==> src/rtl/hba_pkg.sv <==
// HBA arbiter shared types and constants.
// State encodings, default sizing and the owner-width helper.
package hba_pkg;

  typedef enum logic [1:0] {
    ST_IDLE    = 2'd0,
    ST_GRANT   = 2'd1,
    ST_RELEASE = 2'd2
  } hba_state_e;

  localparam int HBA_NUM_MASTERS_DEFAULT = 4;
  localparam int HBA_TIMEOUT_DEFAULT     = 255;

  function automatic int hba_idx_width(input int n);
    return (n <= 1) ? 1 : $clog2(n);
  endfunction

  localparam int HBA_OWNER_WIDTH_DEFAULT =
    hba_idx_width(HBA_NUM_MASTERS_DEFAULT);

endpackage

==> src/rtl/hba_rr_pick.sv <==
// Round-robin winner pick over a pending vector.
// Scans upward from last+1 and wraps to index 0.
module hba_rr_pick #(
  parameter int N = 4,
  parameter int W = 2
) (
  input  logic [N-1:0] pending,
  input  logic [W-1:0] last,
  output logic [W-1:0] winner,
  output logic         valid
);

  logic [N-1:0] above;
  logic [N-1:0] hi;

  // Mask of indices strictly after the last owner
  always_comb begin
    above = '0;
    for (int i = 0; i < N; i++) begin
      above[i] = (W'(i) > last);
    end
  end

  assign hi = pending & above;

  // Lowest pending above last wins, else lowest pending overall
  always_comb begin
    winner = '0;
    valid  = 1'b0;
    for (int i = N - 1; i >= 0; i--) begin
      if (pending[i]) begin
        winner = W'(i);
        valid  = 1'b1;
      end
    end
    for (int i = N - 1; i >= 0; i--) begin
      if (hi[i]) begin
        winner = W'(i);
      end
    end
  end

endmodule

==> src/rtl/hba_arbiter.sv <==
// HBA bus arbiter: latched request pulses, round-robin grant,
// grant held until xferack, watchdog-forced release.
module hba_arbiter
  import hba_pkg::*;
#(
  parameter int NUM_MASTERS    = HBA_NUM_MASTERS_DEFAULT,
  parameter int OWNER_WIDTH    = HBA_OWNER_WIDTH_DEFAULT,
  parameter int TIMEOUT_CYCLES = HBA_TIMEOUT_DEFAULT,
  parameter int TIMER_WIDTH    = 8
) (
  input  logic                   hba_clk,
  input  logic                   hba_reset,
  input  logic [NUM_MASTERS-1:0] hba_mrequest,
  input  logic                   hba_xferack,
  output logic [NUM_MASTERS-1:0] hba_mgrant,
  output logic [OWNER_WIDTH-1:0] arb_owner,
  output logic                   arb_busy,
  output logic                   arb_timeout
);

  localparam bit TO_EN = (TIMEOUT_CYCLES != 0);
  localparam logic [TIMER_WIDTH-1:0] TO_LAST =
    TIMER_WIDTH'(TO_EN ? TIMEOUT_CYCLES - 1 : 0);
  localparam logic [OWNER_WIDTH-1:0] OWNER_RST =
    OWNER_WIDTH'(NUM_MASTERS - 1);

  hba_state_e             state, state_n;
  logic [NUM_MASTERS-1:0] pending, pending_n;
  logic [NUM_MASTERS-1:0] grant_n, clr;
  logic [OWNER_WIDTH-1:0] owner_n, pick_idx;
  logic [TIMER_WIDTH-1:0] timer, timer_n;
  logic                   timeout_n, pick_valid;

  hba_rr_pick #(
    .N (NUM_MASTERS),
    .W (OWNER_WIDTH)
  ) u_pick (
    .pending (pending),
    .last    (arb_owner),
    .winner  (pick_idx),
    .valid   (pick_valid)
  );

  // A new pulse outranks the clear of the finishing owner
  assign pending_n = (pending & ~clr) | hba_mrequest;

  // Next-state, grant, owner and watchdog decisions
  always_comb begin
    state_n   = state;
    grant_n   = hba_mgrant;
    owner_n   = arb_owner;
    timer_n   = timer;
    timeout_n = 1'b0;
    clr       = '0;
    case (state)
      ST_IDLE: begin
        if (pick_valid) begin
          grant_n = NUM_MASTERS'(1) << pick_idx;
          owner_n = pick_idx;
          timer_n = '0;
          state_n = ST_GRANT;
        end
      end
      ST_GRANT: begin
        timer_n = timer + 1'b1;
        if (hba_xferack) begin
          grant_n = '0;
          clr     = hba_mgrant;
          state_n = ST_RELEASE;
        end else if (TO_EN && timer == TO_LAST) begin
          grant_n   = '0;
          clr       = hba_mgrant;
          timeout_n = 1'b1;
          state_n   = ST_RELEASE;
        end
      end
      ST_RELEASE: begin
        grant_n = '0;
        state_n = ST_IDLE;
      end
      default: begin
        grant_n = '0;
        state_n = ST_IDLE;
      end
    endcase
  end

  // Arbiter state and registered outputs
  always_ff @(posedge hba_clk or posedge hba_reset) begin
    if (hba_reset) begin
      state       <= ST_IDLE;
      pending     <= '0;
      hba_mgrant  <= '0;
      arb_owner   <= OWNER_RST;
      arb_busy    <= 1'b0;
      arb_timeout <= 1'b0;
      timer       <= '0;
    end else begin
      state       <= state_n;
      pending     <= pending_n;
      hba_mgrant  <= grant_n;
      arb_owner   <= owner_n;
      arb_busy    <= (state_n != ST_IDLE);
      arb_timeout <= timeout_n;
      timer       <= timer_n;
    end
  end

endmodule

==> config.mk <==
export PLATFORM = ihp-sg13g2
export DESIGN_NAME = hba_arbiter
export DESIGN_NICKNAME = d
export VERILOG_FILES = /design/src/rtl/hba_pkg.sv /design/src/rtl/hba_rr_pick.sv /design/src/rtl/hba_arbiter.sv
export SDC_FILE = /design/constraint.sdc
export NUM_CORES = 1
export LEC_CHECK = 0
export ABC_AREA = 1
export BUFFER_PORTS_ARGS = -buffer_cell sg13g2_buf_1
export CORE_MARGIN = 22
export CORE_UTILIZATION = 48
export CTS_BUF_LIST = sg13g2_buf_8 sg13g2_buf_16
export DETAILED_ROUTE_END_ITERATION = 12
export MAX_ROUTING_LAYER = Metal4
export PLACE_DENSITY_LB_ADDON = 0.3
export SETUP_SLACK_MARGIN = 0.15
export SLEW_MARGIN = 20
export SYNTH_ARGS = -nofsm -noshare
export SYNTH_HDL_FRONTEND = slang
export SYNTH_HIERARCHICAL = 1
export SYNTH_SLANG_ARGS = --single-unit
==> constraint.sdc <==
create_clock -name hba_clk -period 1 [get_ports hba_clk]
set_clock_uncertainty 0.15 [all_clocks]
set_input_delay 0.2 -clock hba_clk [delete_from_list [all_inputs] [get_ports hba_clk]]
set_output_delay 0.2 -clock hba_clk [all_outputs]
set_load 0.005 [all_outputs]
==> results of run 1 <==
worst paths after layout:
| kind | cells after the start | slack [ns] | start | to |
|---|---|---|---|---|
| min reg2reg | 2 | 0.15 | timer[3] | timer[3] |
| max in group asynchronous | 3 | 0.35 | hba_reset | timer[3] |
| max | 7 | -0.08 | pending[1] | timer[5] |
| min in group asynchronous | 2 | 0.15 | hba_reset | state[0] |
| max reg2reg | 7 | -0.08 | pending[1] | timer[5] |
| min | 2 | 0.05 | hba_xferack | arb_timeout |
per-stage QoR:
| step | instances | hold WS [ns] | TNS, ns | instance area [um2] | util, % |
|---|---|---|---|---|---|
| after floorplan | 136 | 0.109 | -0.0693 | 2150 | - |
| final | 196 | 0.0505 | -0.907 | 2780 | 66.3 |
| after global routing | 196 | 0.0535 | -2.21 | 2780 | 66.3 |
| after CTS | 191 | 0.0498 | -1.03 | 2720 | 64.8 |
| after detailed placement | 175 | 0.138 | -1.02 | 2420 | 57.8 |
| after global placement | 175 | 0.131 | -0.572 | 2420 | 57.8 |
logic make-up after synthesis:
group	count (synthesis)	synth area share, %
flip-flops	22	52.2
buffers and inverters	25	8.60
AND/OR/NAND/NOR	71	30.0
AO/OA/AOI/OAI	18	9.22
routing by layer:
metal   vias to the layer above  part of all wire [%]  global-route usage [%]
Metal1                      583                     -                       -
Metal2                      460                    59                    13.5
Metal3                       16                    39                    6.40
Metal4                        0                   1.9                       0
Metal5                        -                     0                       -
critical path: stages (launching register included):
cell and delay, ns:
dfrbpq_2 0.20, inv_8 0.03, buf_1 0.06, nand3_1 0.12, buf_2 0.12, nand2_2 0.10
o21ai_1 0.09, a21oi_1 0.08
power by group:
group	switching [uW]	total, uW	internal, uW
sequential	112	1600	1490
clock	238	615	378
combinational	603	1030	422
sequential cells by signal, indices dropped and copies added (netlist names):
| register | cells |
|---|---|
| arb_owner | 2 |
| timer | 8 |
| state | 2 |
| hba_mgrant | 4 |
| arb_timeout | 1 |
| pending | 4 |
| arb_busy | 1 |
cells in the final DEF (no fill, tap or decap):
cell	synthesis	layout
nand2_2	11	19
buf_2	0	8
dfrbpq_2	0	9
nor3_2	1	2
nand3_1	12	12
nor4_2	0	4
inv_2	1	4
nand2b_1	1	1
inv_8	2	2
inv_4	1	3
buf_4	1	3
nand4_1	1	1
a21oi_2	2	7
buf_8	0	6
inv_1	20	18
a21oi_1	10	5
a221oi_1	3	3
nor2_1	9	4
nand2_1	28	20
buf_1	0	41
dfrbpq_1	22	13
nor2_2	2	7
o21ai_1	3	3
nand3b_1	1	1
timing repair:
action / in CTS / in global routing
gates resized for setup: 21 / 6
setup endpoints to repair: 23 / 24
setup buffers: 8 / 5
pin swaps: 10 / 13
cell usage after synthesis:
master	number	share of area [%]
nand3_1	12	5.3
nand2_2	11	5.8
inv_2	1	0.35
nor4_1	4	2.1
a21oi_1	10	4.4
a21oi_2	2	1.4
nor3_2	1	0.79
a221oi_1	3	2.1
inv_1	20	5.3
nor2_1	9	3.2
buf_4	1	0.70
nor3_1	1	0.44
nand2_1	28	9.8
dfrbpq_1	22	52
nand2b_1	1	0.44
nor2_2	2	1.1
inv_4	1	0.53
inv_8	2	1.8
nand4_1	1	0.53
nand3b_1	1	0.61
o21ai_1	3	1.3
cell type report:
class / instances / area [um2]
flip-flops and latches: 22 / 1090
clock inverters: 3 / 16.3
clock buffers: 5 / 118
repair buffers: 53 / 437
fillers: 233 / 1410
inverters: 24 / 180
multi-input cells: 89 / 936
==> impl_metrics.toml, run 1 <==
[setup_path]
crit_fanout = 8
required_ns = 0.87
cp-start-kind = "flip-flop"
end_kind = "flip-flop"
cp.arrival_ns = 0.96
crit_type = "flip-flop to flip-flop"

[final_layout]
drive_above_1_share_pct = 37.8
synthToLayoutAreaGrowth_pct = 34.6
diodes = 0
nets = 202

[die]
die-area_um2 = 12000
fp-row-count = 17
well_tap_count = 0
io-pin-count = 15
fp.coreArea_um2 = 4190
die_h_um = 110
die_w_um = 110
initial_core_util_pct = 49.3

[clocking]
clk_path_buf_depth = 2
insertion_delay_ns = 0.15
tritoncts = "done"
numCtsBuffers = 5
cts.sink_count = 22
clk_pin_slew_ns = 0.03
cts_max_level = 2
cts_root_buffer = "buf_8"
hold_buffers = 0

[outcome]
status = "finished, violations left"
violations = "setup timing"

[synthesis]
synth_warnings = 4
synthCells = 136
yosys_register_bits = 22
seq_area_frac_synth_pct = 52.2
synth_nets = 143
avgSynthCellArea_um2 = 15.2
syn-cell-area_um2 = 2070
synth.distinct_cells = 21

[sta]
drv_fanout = 0
min_period_ns = 1.08
fin_ws_ns = -0.0816
grt_setup_unrepaired = "yes"
finalSetupViolations = 16
hold_viol = 0
relSlewSlack_pct = 92.4
fmax_ghz = 0.925
tightest_slew_ns = 0.189
min_period_over_period_pct = 108
drv_slew = 0

[detailed_routing]
wl_metal3_mm = 1.47
drtPass1Iterations = 4
drc_errors = 0
ant_nets = 0
drt-metal2-wl_mm = 2.24
drtIter0Drc = 94
vias_per_cell = 5.40
wl_per_cell_um = 19.3
vias = 1059
route.metal4.wl_um = 72
wl_mm = 3.78

[placement]
place_ws_ns = -0.160
port_buffers = 14
gp_congestion = 0.595
dp_hpwl_mm = 2.81

[global_route]
first_global_vias = 1086
grt_antenna_before_repair = 0
grt_usage_pct = 6.62
grt_pass1_wl_mm = 6.29
grt_remaining_overflow = 0
grt_max_degree = 9

[power]
p_per_area_nw_per_um2 = 1160
p_leak_uw = 0.102
ir_drop_mv = 12.0
p_total_uw = 3240

[hold_path]
hp-class = "primary input to flip-flop"

[flow_run]
maxCapViolations = 0
Power figures use the tool's default switching activity.
==> run 2, diff against run 1 <==
--- a/config.mk
+++ b/config.mk
@@ -14,7 +14,6 @@
 export MAX_ROUTING_LAYER = Metal4
 export PLACE_DENSITY_LB_ADDON = 0.3
 export SETUP_SLACK_MARGIN = 0.15
-export SLEW_MARGIN = 20
 export SYNTH_ARGS = -nofsm -noshare
 export SYNTH_HDL_FRONTEND = slang
 export SYNTH_HIERARCHICAL = 1
==> constraint.sdc (replaced) <==
create_clock -name hba_clk -period 1.23 [get_ports hba_clk]
set_clock_uncertainty 0.15 [all_clocks]
set_input_delay 0.246 -clock hba_clk [delete_from_list [all_inputs] [get_ports hba_clk]]
set_output_delay 0.246 -clock hba_clk [all_outputs]
set_load 0.005 [all_outputs]
==> run 2 against run 1 <==
Net effect:
- utilization decreased by 3.2 points
- clock-buffer cell count did not move
- clock power is 23% lower
- critical path depth did not move
- the flow now finishes without violations
- largest power group unchanged
==> impl_metrics.toml, run 2 (synthesized netlist as in run 1, its figures left out) <==
[final_layout]
mostFrequentLayoutCell = "buf_1"
synthToLayoutAreaGrowth_pct = 28.2
mostFrequentLayoutCells = "36 x buf_1, 24 x nand2_1, 17 x inv_1, 15 x nand2_2, 12 x nand3_1"
fill_cells = 222
diodes = 0
largestRegisters = "timer (8), hba_mgrant (4), pending (4)"
regMostFlops = "timer"
largest_reg_flops = 8
nets = 190
drive_above_1_share_pct = 33.9
final_cell_count_no_fill = 183

[placement]
dp_hpwl_mm = 2.60
gp_congestion = 0.601
port_buffers = 14
place_inst = 158

[sta]
relSlewSlack_pct = 91.7
grt_setup_unrepaired = "yes"
hold_viol = 0
fmax_ghz = 0.868
tightest_slew_ns = 0.208
tns_ns = 0
min_period_ns = 1.15
drv_fanout = 0
drv_slew = 0
finalSetupViolations = 0
min_period_over_period_pct = 93.7

[clocking]
tritoncts = "done"
numCtsBuffers = 5
cts_root_buffer = "buf_8"
cts_max_level = 2
cts.sink_count = 22
clk_pin_slew_ns = 0.03
clk_path_buf_depth = 2
hold_buffers = 0
insertion_delay_ns = 0.14

[setup_path]
required_ns = 1.10
path_buf_inv = 1
critPathMaxStageDelay_ns = 0.21
cp.arrival_ns = 1.02
cp_top_family = "simple AND/OR/NAND/NOR gates"
end_kind = "flip-flop"
cp_cell_sequence = "nor2_2 > nand3b_1 > a21oi_2 > inv_2 > nor4_2 > nand3_1 > nand2_1"
crit_fanout = 5
crit_slowest_cell = "dfrbpq_2"
cp-start-kind = "flip-flop"
crit_type = "flip-flop to flip-flop"

[flow_run]
maxCapViolations = 0

[detailed_routing]
wl_mm = 3.77
drc_errors = 0
drtIter0Drc = 78
vias = 1023
vias_per_cell = 5.59
ant_nets = 0
drtPass1Iterations = 4
wl_per_cell_um = 20.6

[outcome]
status = "finished clean"

[die]
die-area_um2 = 12000
fp-row-count = 17
well_tap_count = 0
io-pin-count = 15
die_w_um = 110
die_h_um = 110
fp.coreArea_um2 = 4190
initial_core_util_pct = 49.3

[global_route]
grt_remaining_overflow = 0
first_global_vias = 1054
grt_max_degree = 9
grt_antenna_before_repair = 0
grt_usage_pct = 6.33
grt_pass1_wl_mm = 6.03

[hold_path]
hp-class = "primary input to flip-flop"

[power]
p_leak_uw = 0.112
p_per_area_nw_per_um2 = 988
ir_drop_mv = 11.7
p_total_uw = 2620
[run 2: repair_timing]
item,CTS,global route
setup buffers,9,9
gates resized for setup,20,17
setup endpoints to repair,9,17
hold endpoints to repair,0,0
pin swaps,11,17
[run 2: worst reg2reg max path, delay by kind of cell, from the launching register on]
| kind | cells | stage delay (ns) |
|---|---|---|
| simple gates | 5 | 0.47 |
| compound gates | 1 | 0.13 |
| buf+inv | 1 | 0.07 |
| flops | 1 | 0.21 |
[run 2: layer usage]
metal	wire, um	track usage, %	vias up
Metal3	1450	6.69	11
Metal4	95	0.240	0
Metal2	2220	11.9	461
Metal5	0	-	-
Metal1	-	-	551
[run 2: final cells by class]
class / instances / area, um2 / area share [%]
timing repair buffer: 41 / 336 / 12.7
clock buffer: 5 / 118 / 4.45
multi-input combinational: 89 / 907 / 34.2
sequential: 22 / 1100 / 41.4
inverter: 24 / 180 / 6.78
clock inverter: 2 / 10.9 / 0.411
[run 2: worst paths after layout]
kind | start | end | slack, ns | cells past startpoint
worst max-delay path | pending[3] | hba_mgrant[3] | 0.08 | 7
worst min-delay path | hba_xferack | arb_timeout | 0.09 | 2
worst max register to register | pending[3] | hba_mgrant[3] | 0.08 | 7
worst min register to register | timer[1] | timer[1] | 0.15 | 2
max in group asynchronous | hba_reset | pending[0] | 0.40 | 4
min in group asynchronous | hba_reset | state[1] | 0.28 | 2
[run 2: per-stage QoR]
stage               hold WS [ns]  worst slack [ns]  area, um2  utilization (%)
floorplan                  0.118             0.185       2070                -
global placement           0.131            0.0844       2240             53.4
detailed placement         0.137            0.0684       2240             53.4
CTS                       0.0850             0.135       2520             60.0
global route              0.0955            0.0127       2650             63.1
finish                    0.0896            0.0774       2650             63.1
[run 2: where the power goes]
| part | internal [uW] | switching [uW] |
|---|---|---|
| combinational | 333 | 491 |
| sequential | 1210 | 106 |
| clock | 304 | 171 |
| total | 1850 | 768 |
==> run 3, diff against run 2 <==
--- a/config.mk
+++ b/config.mk
@@ -6,15 +6,14 @@
 export NUM_CORES = 1
 export LEC_CHECK = 0
 export ABC_AREA = 1
-export BUFFER_PORTS_ARGS = -buffer_cell sg13g2_buf_1
 export CORE_MARGIN = 22
 export CORE_UTILIZATION = 48
 export CTS_BUF_LIST = sg13g2_buf_8 sg13g2_buf_16
 export DETAILED_ROUTE_END_ITERATION = 12
+export DONT_BUFFER_PORTS = 1
 export MAX_ROUTING_LAYER = Metal4
 export PLACE_DENSITY_LB_ADDON = 0.3
 export SETUP_SLACK_MARGIN = 0.15
 export SYNTH_ARGS = -nofsm -noshare
 export SYNTH_HDL_FRONTEND = slang
-export SYNTH_HIERARCHICAL = 1
 export SYNTH_SLANG_ARGS = --single-unit
==> run 3 against run 2 <==
Net effect:
- sequential share of layout area increased by 6.8 points
- flip-flop and latch count is the same
- fmax up 13%
- first-iteration DRC count fell by 45%
==> impl_metrics.toml, run 3 <==
[outcome]
status = "finished clean"

[clocking]
clk_pin_slew_ns = 0.03
tritoncts = "done"
cts_root_buffer = "buf_8"
cts_max_level = 2
insertion_delay_ns = 0.14
numCtsBuffers = 5
clk_path_buf_depth = 2
cts.sink_count = 22

[final_layout]
largest_reg_flops = 8
nets = 162
utilization_pct = 58.6
regArea_um2 = 1090
fill_cells = 213
final_area_um2 = 2260
diodes = 0
mostFrequentLayoutCells = "38 x nand2_1, 21 x inv_1, 14 x dfrbpq_1, 11 x o21ai_1, 9 x nand2_2"
mostFrequentLayoutCell = "nand2_1"
regMostFlops = "timer"
final_cell_count_no_fill = 155
drive_above_1_share_pct = 26.5
multi_input_area_um2 = 802
largestRegisters = "timer (8), hba_mgrant (4), pending (4)"
synthToLayoutAreaGrowth_pct = 13.8

[detailed_routing]
drt-metal2-wl_mm = 1.77
route.metal4.wl_um = 39
vias = 867
wl_per_cell_um = 20.7
wl_metal3_mm = 1.41
wl_mm = 3.22
drtIter0Drc = 43
drtPass1Iterations = 4
ant_nets = 0
drc_errors = 0
vias_per_cell = 5.59

[sta]
relSlewSlack_pct = 90.8
min_period_over_period_pct = 82.6
hold_viol = 0
tns_ns = 0
drv_fanout = 0
min_period_ns = 1.02
drv_slew = 0
fmax_ghz = 0.984
finalSetupViolations = 0
hold_slack_ns = 0.0203
tightest_slew_ns = 0.230
grt_setup_unrepaired = "yes"

[placement]
port_buffers = 0
dp_hpwl_mm = 2.40
gp_congestion = 0.615
place_inst = 142
dpl-instance-area_um2 = 2040

[global_route]
grt.metal3_usage_pct = 6.26
gr-usage-metal2_pct = 10.3
grt_antenna_before_repair = 0
grt_remaining_overflow = 0
grt_max_degree = 9
grt_util_metal4_pct = 0
grt_pass1_wl_mm = 5.10
grt_usage_pct = 5.60
busiest_layer = "Metal2"
first_global_vias = 855

[synthesis]
yosys_register_bits = 22
synth_area_leaders = "dfrbpq_1 54%, nand2_1 16%, inv_1 5.5%"
avgSynthCellArea_um2 = 14.4
syn-cell-area_um2 = 1990
synth_top_area_share_pct = 54.2
synth_warnings = 1
ys.flop_type = "dfrbpq_1"
yosys.area.top_type = "dfrbpq_1"
seq_area_frac_synth_pct = 54.2
synthTopCellsByCount = "44 x nand2_1, 22 x dfrbpq_1, 20 x inv_1"
synth_nets = 145
synthCells = 138
yosysMostFrequentCell = "nand2_1"
synth.distinct_cells = 15

[hold_path]
hp-class = "primary input to flip-flop"

[setup_path]
crit_type = "flip-flop to flip-flop"
crit_fanout = 5
cp-start-kind = "flip-flop"
cp.arrival_ns = 0.88
end_kind = "flip-flop"
required_ns = 1.09

[die]
fp-row-count = 16
io-pin-count = 15
fp.coreArea_um2 = 3860
die-area_um2 = 11700
die_h_um = 108
initial_core_util_pct = 51.5
well_tap_count = 0
die_w_um = 108

[flow_run]
maxCapViolations = 0

[power]
p_per_area_nw_per_um2 = 1060
ir_drop_mv = 6.12
p_leak_uw = 0.111
run 3: final timing paths:
kind                       slack, ns     endpoint  cells after the start   startpoint
setup / recovery                0.21     timer[1]                      5   pending[1]
hold / removal                  0.02  arb_timeout                      1  hba_xferack
setup reg to reg                0.21     timer[1]                      5   pending[1]
hold reg to reg                 0.14     timer[3]                      1     timer[3]
max in group asynchronous       0.45     timer[5]                      2    hba_reset
min in group asynchronous       0.28   pending[2]                      1    hba_reset
run 3: layout make-up:
cell class	instances	area share, %
Sequential cell	22	48.3
Clock inverter	2	0.481
Inverter	24	6.50
Timing Repair Buffer	10	4.09
Multi-Input combinational cell	92	35.4
Clock buffer	5	5.21
run 3: power breakdown:
part | total (uW) | internal (uW) | switching [uW]
registers | 1360 | 1240 | 119
clock network | 485 | 304 | 180
logic | 557 | 195 | 362
total | 2400 | 1740 | 661
run 3: kinds of logic (layout without fill, tap and decap cells):
group,after synthesis,after routing,share of synthesized area (%)
AOI/OAI and AO/OA,21,21,10.4
buffers and inverters,24,41,7.30
DFF,22,22,54.2
and+or+nand+nor,71,71,28.1
run 3: through the flow:
step                      setup WS (ns)  power, uW
after global routing              0.131       2540
after global placement            0.195       1850
final                             0.214       2400
after CTS                         0.162       2350
after floorplan                   0.258       1720
after detailed placement          0.169       1860
run 3: worst max-delay path, stage by stage, from the launching register on:
cell      delay [ns]
dfrbpq_1        0.20
nor2_2          0.10
a21oi_2         0.14
nor2_2          0.15
nand2_1         0.09
o21ai_1         0.05
run 3: timing repair:
item / in CTS / in global routing
hold endpoints to repair: 0 / 0
hold buffers: 0 / 0
gates resized for setup: 0 / 19
endpoints found under the setup margin: 0 / 14
setup buffers: 0 / 6
run 3: per-layer routing:
layer,share of wire (%),vias to the layer above
Metal4,1.2,0
Metal5,0,-
Metal1,-,479
Metal2,55,380
Metal3,44,8
